**src/rtl/alu_seq.sv**
```systemverilog
// Operand-sequencing stage for the combinational ALU units.
// Loads A into Y and then B from the shared bus. Holds both operands stable for a
// programmable settle window, then captures the muxed ALU result into Z. The
// control unit sees a single start/done handshake.
module alu_seq #(
  parameter int unsigned WIDTH       = 32,
  parameter int unsigned EXEC_CYCLES = 1   // legal range 1..15
) (
  input  logic             clk,
  input  logic             clr_n,
  input  logic             start,
  input  logic [3:0]       op,
  input  logic [WIDTH-1:0] bus_in,
  output logic [WIDTH-1:0] a_out,
  output logic [WIDTH-1:0] b_out,
  output logic [3:0]       op_out,
  input  logic [WIDTH-1:0] r_in,
  output logic [WIDTH-1:0] z_out,
  output logic             z_valid,
  output logic             busy,
  output logic             done
);

  typedef enum logic [1:0] {
    StIdle  = 2'd0,
    StLoadB = 2'd1,
    StExec  = 2'd2,
    StDone  = 2'd3
  } state_e;

  // Settle-counter reload: the first EXEC cycle counts as one of the window.
  localparam logic [3:0] CntInit = 4'(EXEC_CYCLES - 1);

  state_e           state_q, state_d;
  logic [WIDTH-1:0] y_q, y_d;
  logic [WIDTH-1:0] b_q, b_d;
  logic [3:0]       op_q, op_d;
  logic [WIDTH-1:0] z_q, z_d;
  logic             zv_q, zv_d;
  logic [3:0]       cnt_q, cnt_d;

  // Next-state and datapath load decisions; every register holds by default.
  always_comb begin
    state_d = state_q;
    y_d     = y_q;
    b_d     = b_q;
    op_d    = op_q;
    z_d     = z_q;
    zv_d    = zv_q;
    cnt_d   = cnt_q;

    unique case (state_q)
      StIdle: begin
        if (start) begin
          y_d     = bus_in;
          op_d    = op;
          zv_d    = 1'b0;
          state_d = StLoadB;
        end
      end
      StLoadB: begin
        b_d     = bus_in;
        cnt_d   = CntInit;
        state_d = StExec;
      end
      StExec: begin
        if (cnt_q != 4'd0) begin
          cnt_d = cnt_q - 4'd1;
        end else begin
          z_d     = r_in;
          zv_d    = 1'b1;
          state_d = StDone;
        end
      end
      StDone: begin
        // start is deliberately not looked at here; a request in this cycle is lost.
        state_d = StIdle;
      end
      default: state_d = StIdle;
    endcase
  end

  // State and datapath registers with synchronous active-low clear.
  always_ff @(posedge clk) begin
    if (!clr_n) begin
      state_q <= StIdle;
      y_q     <= '0;
      b_q     <= '0;
      op_q    <= '0;
      z_q     <= '0;
      zv_q    <= 1'b0;
      cnt_q   <= '0;
    end else begin
      state_q <= state_d;
      y_q     <= y_d;
      b_q     <= b_d;
      op_q    <= op_d;
      z_q     <= z_d;
      zv_q    <= zv_d;
      cnt_q   <= cnt_d;
    end
  end

  // Handshake outputs decode directly from the registered state.
  always_comb begin
    busy = (state_q != StIdle);
    done = (state_q == StDone);
  end

  assign a_out   = y_q;
  assign b_out   = b_q;
  assign op_out  = op_q;
  assign z_out   = z_q;
  assign z_valid = zv_q;

endmodule
```
**config.mk**
```make
export PLATFORM = asap7
export DESIGN_NAME = alu_seq
export DESIGN_NICKNAME = d
export VERILOG_FILES = /design/src/rtl/alu_seq.sv
export SDC_FILE = /design/constraint.sdc
export NUM_CORES = 1
export LEC_CHECK = 0
export ABC_AREA = 0
export BUFFER_PORTS_ARGS = -buffer_cell BUFx2_ASAP7_75t_R
export CAP_MARGIN = 25
export CORE_ASPECT_RATIO = 0.6
export CORE_MARGIN = 2.5
export CORE_UTILIZATION = 30
export CORNER = TC
export CTS_CLUSTER_SIZE = 16
export DETAILED_ROUTE_END_ITERATION = 6
export SYNTH_ARGS = -nofsm -noshare
export SYNTH_HDL_FRONTEND = slang
export SYNTH_SLANG_ARGS = --single-unit
```
**constraint.sdc**
```tcl
# times in ps, capacitances in fF
create_clock -name clk -period 250 [get_ports clk]
set_input_delay 37.5 -clock clk [delete_from_list [all_inputs] [get_ports clk]]
set_output_delay 37.5 -clock clk [all_outputs]
set_load 0.5 [all_outputs]
```
* Word level (Yosys, flattened, before mapping)
Index checks and enable logic that the tools add are counted.
W data, S select, Z words.
** Word-level totals
- ROM bits :: 0
- Bits of input ports :: 71
- Output and inout port bits :: 103
- Flip-flop bits (word level) :: 107
- Memories :: 0
- RAM bits :: 0
- Bits in latches :: 0
** Operators by class
- Multiplexer cells :: 8
- Add/sub/neg operators :: 1
- Shifts and indexed selects :: 0
- Reductions and logical operators :: 10
- Divide/modulo/power cells :: 0
- Equality and inequality tests :: 6
- Order comparisons :: 0
- Bitwise operators :: 1
- $mul :: 0
** Operators with widths (count)
- $pmux W2 S4 :: 1
- $pmux W4 S2 :: 1
- $reduce_and A2 Y1 :: 4
- $ne A2 B2 Y1 const B :: 3
- $reduce_bool A2 Y1 :: 3
- $eq A2 B2 Y1 const B :: 2
- $mux W2 :: 2
- $mux W4 :: 1
- $reduce_bool A4 Y1 :: 1
- $sub A4 B1 Y4 const B :: 1
- $reduce_and A3 Y1 :: 1
- $eq A2 B1 Y1 const B :: 1
- $logic_not A2 Y1 :: 1
- $mux W1 :: 2
- $pmux W1 S2 :: 1
- $not A1 Y1 :: 1

* Depth between registers and ports, before layout
Gate-level depths: netlist of run 1.
- Depth after elaboration :: 3
- Mapped depth :: 6

* Least setup slack after synthesis of run 1
Ideal clock, no wire load.
- Path type :: register to register
- Start :: register state_q[0]
- End :: register cnt_q[1]
- Arrival time :: 198.3 ps
- Path slack :: 31.8 ps
- Buffers on the path :: 2
- Required time :: 230.1 ps
- Cell stages (with the launch flop) :: 5
- Clock period less this slack :: 218.2 ps
- Cells stage by stage :: DFFHQNx1 -> BUFx2 -> BUFx2 -> AND4x1 -> OA31x2
** On the way
- Longest elaborated chain between the ends :: 3
** Ends and longest elaborated chain
- start: declaration :: line 34 : state_e state_q, state_d;
- start signal: assignment :: line 86 : state_q <= StIdle;
- start signal: assignment :: line 94 : state_q <= state_d;
- $eq A2 B2 Y1 or $eq A2 B1 Y1 (tied branches) :: line 52 : unique case (state_q)
- $ne A2 B2 Y1 (no source line) or $reduce_bool A2 Y1 (tied branches)
- $reduce_and A2 Y1 (no source line)
- end signal: assignment :: line 100 : cnt_q <= cnt_d;
- end: declaration :: line 40 : logic [3:0] cnt_q, cnt_d;
Several ways; a longest one is shown, not always the timed one.
A chain may end at the register's enable or synchronous reset.

* Worst setup path after layout of run 1
- Start :: register state_q[0]
- End :: output done
** On the way
- Longest elaborated chain between the ends :: 1
** Ends and longest elaborated chain
- $eq A2 B2 Y1 :: line 107 : done = (state_q == StDone);
- end: declaration :: line 21 : output logic done
No other way between the ends.

==> qor.yml, run 1 <==
critical_path:
  crit_arrival_ps: 211
  setup.worst_path.class: "reg -> out"
  critical_path.cell_chain: "BUFx6f > OR2x2 > INVx2 > BUFx3"
  reg2reg_slack_ps: 8
  critPathMaxFanout: 3
  worstRegToRegCells: 5
  cp-end-kind: "output port"
  critPathBufInv: 3
  max_stage_delay_ps: 70
  start_kind: "register"
  critPathSlowestCell: "DFFHQNx2"
  r2r-end: "z_out[22]"
  crit_family: "flip-flops"
  regToRegStartpoint: "state_q[0]"
  crit_path_start: "state_q[0]"
  worstPathRequired_ps: 213
sta:
  worst_pin_slew_ps: 107
  hold_viol_final: 0
  slew_viol_final: 0
  setup_viol: 0
  final.min_clock_period_ps: 248
  maxSlewHeadroom: 0.666
  final.period_utilization: 0.993
  skew_ps: 4.58
  rsz0062_at_grt: "yes"
  fmax_mhz: 4030
hold_path:
  hold_path_end: "z_out[24]"
  worstHoldPathType: "in -> reg"
  worst_hold_startpoint: "r_in[24]"
  hold_depth: 4
flow_run:
  cap_violations: 0
outcome:
  outcome: "finished clean"
synth:
  synth_cells: 494
  synth-warning-count: 1
  syn_nets: 565
  ys_types: 28
  syn_area_um2: 67.3
  ys_ff_latch: 107
  yosysSeqAreaShare: 0.463
  avgSynthCellArea_um2: 0.136
grt:
  grt_pass1_wl_um: 2870
  grt_pass1_vias: 5225
  grt_start_max_net_pins: 46
  grt-ovfl-total: 0
  grt_usage: 0.0560
floorplan:
  fp.dieW_um: 24.3
  ios: 174
  core_area_um2: 219
  initial_core_util: 0.308
  chipHeight_um: 16.6
  dieArea_um2: 404
  rows: 42
final_layout:
  final_util: 0.396
  layout-drive-gt1-share: 0.487
  syn_to_final_growth_pct: 28.5
  nets: 789
  fillers: 1068
  diodes: 0
clock_network:
  cts-htree-levels: 3
  numCtsBuffers: 9
  cts_root_buf: "BUFx4"
  tritoncts: "built"
  cts_buffer_depth: 2
  cts.sinks: 107
  clk_pin_slew_ps: 31
  insertion_delay_ps: 67
detailed_routing:
  drc: 0
  dr.pass1.iters: 4
  ant_nets: 0
  routed_wl_um: 1890
  vias_per_cell: 6.59
  avgRoutedWirePerCell_um: 2.35
  vias: 5322
  first_iter_violations: 134
pwr:
  power.total_mw: 1.17
  p_per_area_mw_per_mm2: 13500
  ir_drop_uv: 3490
  cellLeakagePower_nw: 75.0
placed_design:
  place.gp.congestion: 0.543
  numPortBuffers: 173
  dp_hpwl_um: 1410
-- worst min-delay path, delay by kind of cell --
family | cells | cell delay, ps
compound gates | 1 | 14
simple gates | 1 | 9
buf+inv | 2 | 32
-- what timing repair did --
item	in CTS	in global routing
gates cloned	1	0
setup endpoints to repair	2	15
hold buffers	61	0
setup buffers	4	0
resized for setup	3	2
hold endpoints to repair	61	0
-- registers in the layout, summed over array words and instances (netlist names) --
register	flops
state_q	2
b_out	32
z_out	32
op_out	4
cnt_q	4
z_valid	1
a_out	32
-- through the flow --
stage	TNS, ps	cell area (um^2)	cells	worst slack, ps	hold WS [ps]
detailed placement	0	79.9	725	26.3	58.5
finish	0	86.5	807	1.73	8.15
floorplan	0	67.3	494	31.8	49.1
global placement	0	79.9	725	29.2	59.3
global route	-8.94	86.5	807	-8.94	3.65
CTS	-1.65	86.5	807	-1.65	4.12
-- synth_stat cells --
cell	n	area (um^2)
AND3x4	1	0.204
AO21x1	1	0.0875
AND3x1	4	0.350
INVx8	1	0.146
AOI221x1	25	5.10
BUFx4f	1	0.117
NOR3x1	1	0.160
INVx1	114	4.99
NOR2x1	25	2.19
NAND3x1	2	0.321
OA21x2	1	0.102
AOI211x1	7	1.22
OA31x2	2	0.437
BUFx3	1	0.0875
AOI21x1	3	0.350
OA211x2	69	8.05
OR4x1	2	0.204
INVx2	1	0.0583
OR3x1	32	2.80
NAND2x1	40	3.50
OR2x2	1	0.0875
AND2x2	3	0.262
BUFx6f	7	1.02
AND4x1	2	0.204
DFFHQNx1	107	31.2
BUFx2	29	2.11
BUFx12f	4	1.05
AND5x1	8	0.933
-- power by group --
part	internal [mW]	leakage (nW)	switching, mW	total [mW]
logic	0.151	49.0	0.136	0.288
clock network	0.103	1.94	0.167	0.270
registers	0.584	24.0	0.0292	0.613
total	0.839	75.0	0.333	1.17
-- how the worst max path moves through the flow --
| stage | endpoint | depth (start not counted) |
|---|---|---|
| final | done | 4 |
| after global routing | done | 4 |
| after CTS | done | 4 |
| after detailed placement | z_out[19] | 4 |
| after global placement | z_out[28] | 4 |
| after floorplan | cnt_q[1] | 4 |
-- area by class of cell --
type	instances	area (um^2)	area share
clock buffer	13	1.39	0.0160
clock inverter	3	0.248	0.00286
inverter	116	5.21	0.0602
multi-input combinational	229	26.6	0.307
sequential	107	31.2	0.361
tap	84	2.45	0.0283
timing repair buffer	255	19.4	0.225
-- per-layer routing --
layer | part of all wire | global-route usage | vias up | routed length [um]
M6 | 0 | 0 | 0 | 0
M7 | 0 | 0 | - | 0
M3 | 0.45 | 0.105 | 337 | 844
M2 | 0.36 | 0.109 | 2762 | 688
M1 | - | - | 2083 | -
M4 | 0.12 | 0.0348 | 140 | 222
M5 | 0.073 | 0.0259 | 0 | 139
-- placed cells by master (no fill, tap or decap) --
| cell type | Yosys | layout |
|---|---|---|
| AND2x2 | 3 | 3 |
| AND3x1 | 4 | 4 |
| AND3x4 | 1 | 1 |
| AND4x1 | 2 | 2 |
| AND5x1 | 8 | 8 |
| AO21x1 | 1 | 1 |
| AOI211x1 | 7 | 7 |
| AOI21x1 | 3 | 3 |
| AOI221x1 | 25 | 25 |
| BUFx10 | 0 | 1 |
| BUFx2 | 29 | 236 |
| BUFx3 | 1 | 11 |
| BUFx4 | 0 | 9 |
| BUFx4f | 1 | 2 |
| BUFx6f | 7 | 9 |
| DFFHQNx1 | 107 | 106 |
| DFFHQNx2 | 0 | 1 |
| INVx1 | 114 | 113 |
| INVx2 | 1 | 2 |
| INVx3 | 0 | 2 |
| INVx5 | 0 | 1 |
| INVx8 | 1 | 1 |
| NAND2x1 | 40 | 40 |
| NAND3x1 | 2 | 2 |
| NOR2x1 | 25 | 25 |
| NOR3x1 | 1 | 1 |
| OA211x2 | 69 | 69 |
| OA21x2 | 1 | 1 |
| OA31x2 | 2 | 2 |
| OR2x2 | 1 | 1 |
| OR3x1 | 32 | 32 |
| OR4x1 | 2 | 2 |
-- cells by family (layout without fill, tap and decap cells) --
group,after synthesis,in the layout,synth area share
AO/OA/AOI/OAI,108,108,0.228
AND/OR/NAND/NOR,121,121,0.166
buffers and inverters,158,387,0.142
flip-flops,107,107,0.463
Note: power is estimated with default switching activity, not from simulation.
==> run 2, diff against run 1 <==
--- a/config.mk
+++ b/config.mk
@@ -8,12 +8,16 @@
 export ABC_AREA = 0
 export BUFFER_PORTS_ARGS = -buffer_cell BUFx2_ASAP7_75t_R
 export CAP_MARGIN = 25
+export CELL_PAD_IN_SITES_DETAIL_PLACEMENT = 1
+export CELL_PAD_IN_SITES_GLOBAL_PLACEMENT = 1
 export CORE_ASPECT_RATIO = 0.6
 export CORE_MARGIN = 2.5
 export CORE_UTILIZATION = 30
 export CORNER = TC
+export CTS_CLUSTER_DIAMETER = 10
 export CTS_CLUSTER_SIZE = 16
 export DETAILED_ROUTE_END_ITERATION = 6
+export PLACE_DENSITY_LB_ADDON = 0.1
 export SYNTH_ARGS = -nofsm -noshare
 export SYNTH_HDL_FRONTEND = slang
 export SYNTH_SLANG_ARGS = --single-unit
==> run 2 against run 1 <==
Effect of this change:
- clock power down 3%
- worst hold slack better by 0.40 ps
- sequential share of layout area about the same
- routed wire length up 4.8%
- non-clock buffer count up 2
==> qor.yml, run 2 (synthesis gave the netlist of run 1 again) <==
hold_path:
  worstHoldPathType: "in -> reg"
detailed_routing:
  vias_per_cell: 6.47  # -2.0%
  dr.pass1.iters: 4  # unchanged
  vias: 5231  # -1.7%
  avgRoutedWirePerCell_um: 2.45  # +4.5%
  first_iter_violations: 65  # -51%
  routed_wl_um: 1980  # +4.8%
  ant_nets: 0  # unchanged
  drc: 0  # unchanged
sta:
  setup_viol: 0  # unchanged
  worst_pin_slew_ps: 99.2  # -7.58 ps
  worst_slack_ps: 5.72  # +3.99 ps
  hold_viol_final: 0  # unchanged
  skew_ps: 5.10  # +0.519 ps
  slew_viol_final: 0  # unchanged
  whs_ps: 8.55  # +0.396 ps
  rsz0062_at_grt: "yes"
  final.period_utilization: 0.977  # -0.0160
  final.min_clock_period_ps: 244  # -3.99 ps
  maxSlewHeadroom: 0.690  # +0.0237
  setup-tns-final_ps: 0  # unchanged
  fmax_mhz: 4090  # +1.6%
grt:
  grt_pass1_wl_um: 2980  # +3.6%
  grt_usage: 0.0588  # +0.00274
  grt_pass1_vias: 5221  # -0.077%
  grt_start_max_net_pins: 45  # -2.2%
  grt-ovfl-total: 0  # unchanged
pwr:
  p_switching_mw: 0.327  # -1.8%
  p_seq_frac: 0.527  # +0.003
  ir_drop_uv: 4220  # +21%
  p_per_area_mw_per_mm2: 13400  # -0.72%
  cellLeakagePower_nw: 75.2  # +0.24%
  internal_power_mw: 0.838  # about the same
  sw_frac_of_total: 0.280  # -0.00354
  p_clk_frac: 0.225  # -0.006
  combPwrFrac: 0.247  # about the same
outcome:
  outcome: "finished clean"
final_layout:
  final_util: 0.396  # +0.000734
  diodes: 0  # unchanged
  nets: 791  # +0.25%
  syn_to_final_growth_pct: 28.7
  layout_commonest_cell: "BUFx2"
  fin_area_um2: 86.7  # +0.19%
  layout_common_cells: "236 x BUFx2, 113 x INVx1, 105 x DFFHQNx1"
  layout-drive-gt1-share: 0.490  # +0.00279
clock_network:
  clk_pin_slew_ps: 30  # about the same
  cts_root_buf: "BUFx4"
  tritoncts: "built"
  cts.sinks: 107  # unchanged
  insertion_delay_ps: 68  # about the same
  cts-htree-levels: 3  # unchanged
  numCtsBuffers: 9  # unchanged
  cts_buffer_depth: 2  # unchanged
flow_run:
  cap_violations: 0  # unchanged
critical_path:
  start_kind: "register"
  crit_family: "flip-flops"
  critical_path.cell_chain: "BUFx3 > NAND3x1 > BUFx10 > NAND2x1 > OA211x2"
  cp-end-kind: "register"
  critPathMaxFanout: 44  # +41
  critPathSlowestCell: "DFFHQNx2"
  setup.worst_path.class: "reg -> reg"
  critPathBufInv: 2  # -1
  max_stage_delay_ps: 73  # +3 ps
  crit_arrival_ps: 309  # +98 ps
  worstPathRequired_ps: 315  # +102 ps
floorplan:
  initial_core_util: 0.308  # unchanged
  dieArea_um2: 404  # unchanged
  core_area_um2: 219  # unchanged
  fp.dieW_um: 24.3  # unchanged
  chipHeight_um: 16.6  # unchanged
  ios: 174  # unchanged
  rows: 42  # unchanged
placed_design:
  post-place-ws_ps: 17.6  # -8.74 ps
  place.gp.congestion: 0.529  # -2.7%
  dp_hpwl_um: 1510  # +6.9%
  numPortBuffers: 173  # unchanged
  dpl_cell_area_um2: 80.2  # +0.38%
-- run 2: power groups by stage --
stage / registers, mW / clock network [mW] / logic (mW)
6_report: 0.614 / 0.262 / 0.288
5_1_grt: 0.617 / 0.285 / 0.311
4_1_cts: 0.615 / 0.273 / 0.295
3_5_place_dp: 0.637 / 0 / 0.274
3_3_place_gp: 0.637 / 0 / 0.272
2_1_floorplan: 0.632 / 0 / 0.178
-- run 2: metal layers --
layer	global-route usage	wire [um]	share of wire
M6	0	0	0
M4	0.0372	202	0.10
M2	0.122	795	0.40
M5	0.0282	146	0.074
M3	0.103	840	0.42
M7	0	0	0
-- run 2: worst paths after layout --
kind	cells after the start	from	endpoint	slack, ps
setup / recovery	5	state_q[0]	a_out[16]	6
setup reg to reg	5	state_q[0]	a_out[16]	6
hold reg to reg	1	z_out[12]	z_out[12]	58
hold / removal	4	r_in[1]	z_out[1]	9
-- run 2: worst min-delay path: cells and delay by family --
kind	cells	cell delay, ps
compound gates	1	14
buf+inv	2	32
simple gates	1	9
-- run 2: layout make-up --
class / instances / area, um^2
fill: 1398 / 132
sequential: 107 / 31.2
multi-input combinational: 229 / 26.6
timing repair buffer: 257 / 19.7
inverter: 116 / 5.21
tap: 84 / 2.45
clock inverter: 1 / 0.0729
clock buffer: 15 / 1.49
-- run 2: timing repair --
item	CTS	global route
gates cloned	0	0
setup endpoints to repair	1	15
resized for setup	1	5
hold buffers	61	0
setup buffers	3	0
pin swaps	1	1
hold endpoints to repair	61	0
-- run 2: metrics by stage --
stage	std cells	power (mW)
6_report	809	1.16
5_1_grt	809	1.21
4_1_cts	809	1.18
3_5_place_dp	729	0.911
3_3_place_gp	729	0.909
2_1_floorplan	494	0.810
==> run 3, diff against run 2 <==
==> constraint.sdc (replaced) <==
# times in ps, capacitances in fF
create_clock -name clk -period 220 [get_ports clk]
set_input_delay 33 -clock clk [delete_from_list [all_inputs] [get_ports clk]]
set_output_delay 33 -clock clk [all_outputs]
set_load 0.5 [all_outputs]
==> run 3 against run 2 <==
Effect of this change:
- the flow now finishes with violations (negative setup slack)
- cell count increased by 5.8%
- critical path depth increased by 2
- sequential power increased by 14%
- clock power increased by 54%
- global-route usage increased by 0.20 points
- die area unchanged
- register-to-register slack got worse by 37 ps
- clock-buffer cell count increased by 1
- via count increased by 5.7%
- setup slack got worse by 37 ps
- critical path type unchanged
==> qor.yml, run 3 (synthesis gave the netlist of run 1 again) <==
grt:
  grt_start_max_net_pins: 41  # -8.9%
  grt-ovfl-total: 0  # unchanged
  grt_pass1_vias: 5449  # +4.4%
  grt_usage: 0.0608  # +0.00204
  grt_pass1_wl_um: 3080  # +3.3%
critical_path:
  critPathMaxFanout: 5  # -89%
  worstPathRequired_ps: 274  # -41 ps
  max_stage_delay_ps: 64  # -9 ps
  setup.worst_path.class: "reg -> reg"
  start_kind: "register"
  cp-end-kind: "register"
  crit_arrival_ps: 306  # -3 ps
  critPathSlowestCell: "DFFHQNx2"
  crit_path_start: "state_q[0]"
  critical_path.cell_chain: "BUFx3 > BUFx6f > NAND3x2 > OR4x2 > BUFx3 > BUFx6f > AOI221x1"
  critPathBufInv: 4  # +2
  crit_family: "buffers and inverters"
  regToRegStartpoint: "state_q[0]"
clock_network:
  cts_root_buf: "BUFx4"
  numCtsBuffers: 9  # unchanged
  cts_buffer_depth: 2  # unchanged
  clk_pin_slew_ps: 30  # about the same
  cts-htree-levels: 3  # unchanged
  insertion_delay_ps: 69  # about the same
  cts.sinks: 107  # unchanged
  tritoncts: "built"
pwr:
  p_per_area_mw_per_mm2: 15900  # +18%
  cellLeakagePower_nw: 86.3  # +15%
  power.total_mw: 1.49  # +28%
  ir_drop_uv: 4880  # +16%
detailed_routing:
  dr.pass1.iters: 3  # -1
  vias: 5531  # +5.7%
  avgRoutedWirePerCell_um: 2.47  # +0.56%
  ant_nets: 0  # unchanged
  first_iter_violations: 91  # +40%
  drc: 0  # unchanged
  vias_per_cell: 6.46  # about the same
  routed_wl_um: 2110  # +6.4%
flow_run:
  cap_violations: 0  # unchanged
floorplan:
  core_area_um2: 219  # unchanged
  rows: 42  # unchanged
  fp.dieW_um: 24.3  # unchanged
  initial_core_util: 0.308  # unchanged
  dieArea_um2: 404  # unchanged
  ios: 174  # unchanged
  chipHeight_um: 16.6  # unchanged
placed_design:
  numPortBuffers: 173  # unchanged
  place.gp.congestion: 0.531  # +0.43%
  post-place-ws_ps: 5.49  # -12.1 ps
  dp_hpwl_um: 1540  # +1.9%
final_layout:
  nets: 838  # +5.9%
  layout_common_cells: "253 x BUFx2, 112 x INVx1, 105 x DFFHQNx1"
  diodes: 0  # unchanged
  layout-drive-gt1-share: 0.535  # +0.0453
  layout_commonest_cell: "BUFx2"
  syn_to_final_growth_pct: 39.2
sta:
  rsz0062_at_grt: "yes"
  worst_pin_slew_ps: 64.3  # -34.9 ps
  setup_viol: 95  # +95
  hold_viol_final: 0  # unchanged
  fmax_mhz: 3970  # -3.0%
  maxSlewHeadroom: 0.799  # +0.109
  slew_viol_final: 0  # unchanged
  final.period_utilization: 1.14  # +0.167
  setup-tns-final_ps: -1090  # -1090 ps
  final.min_clock_period_ps: 252  # +7.43 ps
  worst_slack_ps: -31.7  # -37.4 ps
  skew_ps: 5.17  # +0.0722 ps
outcome:
  outcome: "finished with violations"
  violations: "negative setup slack"
hold_path:
  worst_hold_startpoint: "r_in[8]"
  worstHoldPathType: "in -> reg"
==> run 3: changes by cell type in the layout (fill, tap and decap cells not counted), sizes merged <==
| cell | delta |
|---|---|
| BUF | +48 |
| INV | -1 |
==> run 3: timing repair <==
action	CTS	global route
hold buffers	77	5
setup endpoints to repair	2	79
pin swaps	0	9
setup buffers	5	3
hold endpoints to repair	61	5
gates resized for setup	9	47
gates cloned	0	7
==> run 3: layout make-up <==
class	instances	area (um^2)
Multi-Input combinational cell	229	27.2
Timing Repair Buffer	304	25.2
Fill cell	1428	125
Clock buffer	16	2.41
Sequential cell	107	31.2
Tap cell	84	2.45
Inverter	116	5.23
==> run 3: worst paths after layout <==
path                    end  slack, ps  depth (start not counted)
setup / recovery  z_out[30]        -32                          7
hold / removal     z_out[8]          6                          4
setup reg to reg  z_out[30]        -32                          7
hold reg to reg   z_out[25]         59                          1
==> run 3: routing by layer <==
metal / up-vias / wire, um / GRT usage / part of all wire
M1: 2179 / - / - / -
M6: 0 / 0 / 0 / 0
M2: 2937 / 856 / 0.126 / 0.41
M4: 138 / 191 / 0.0348 / 0.090
M7: - / 0 / 0 / 0
M5: 0 / 160 / 0.0297 / 0.076
M3: 277 / 903 / 0.109 / 0.43
==> run 3: worst register-to-register path, stage delays in order (launching register included) <==
cell and delay [ps]:
DFFHQNx2 64, BUFx3 21, BUFx6f 20, NAND3x2 13
OR4x2 57, BUFx3 27, BUFx6f 20, AOI221x1 16
==> run 3: per-stage QoR <==
stage          instance area [um^2]  utilization  cells  hold WS (ps)
2_1_floorplan                  67.3            -    494          44.6
4_1_cts                        90.6        0.414    841         0.502
3_5_place_dp                   81.7        0.374    743          58.6
5_1_grt                        93.8        0.429    856         0.130
6_report                       93.8        0.429    856          5.85
3_3_place_gp                   81.7        0.374    743          59.1
==> run 3: power breakdown <==
group	switching [mW]	internal [mW]
Clock	0.193	0.212
Sequential	0.0345	0.664
Combinational	0.170	0.216
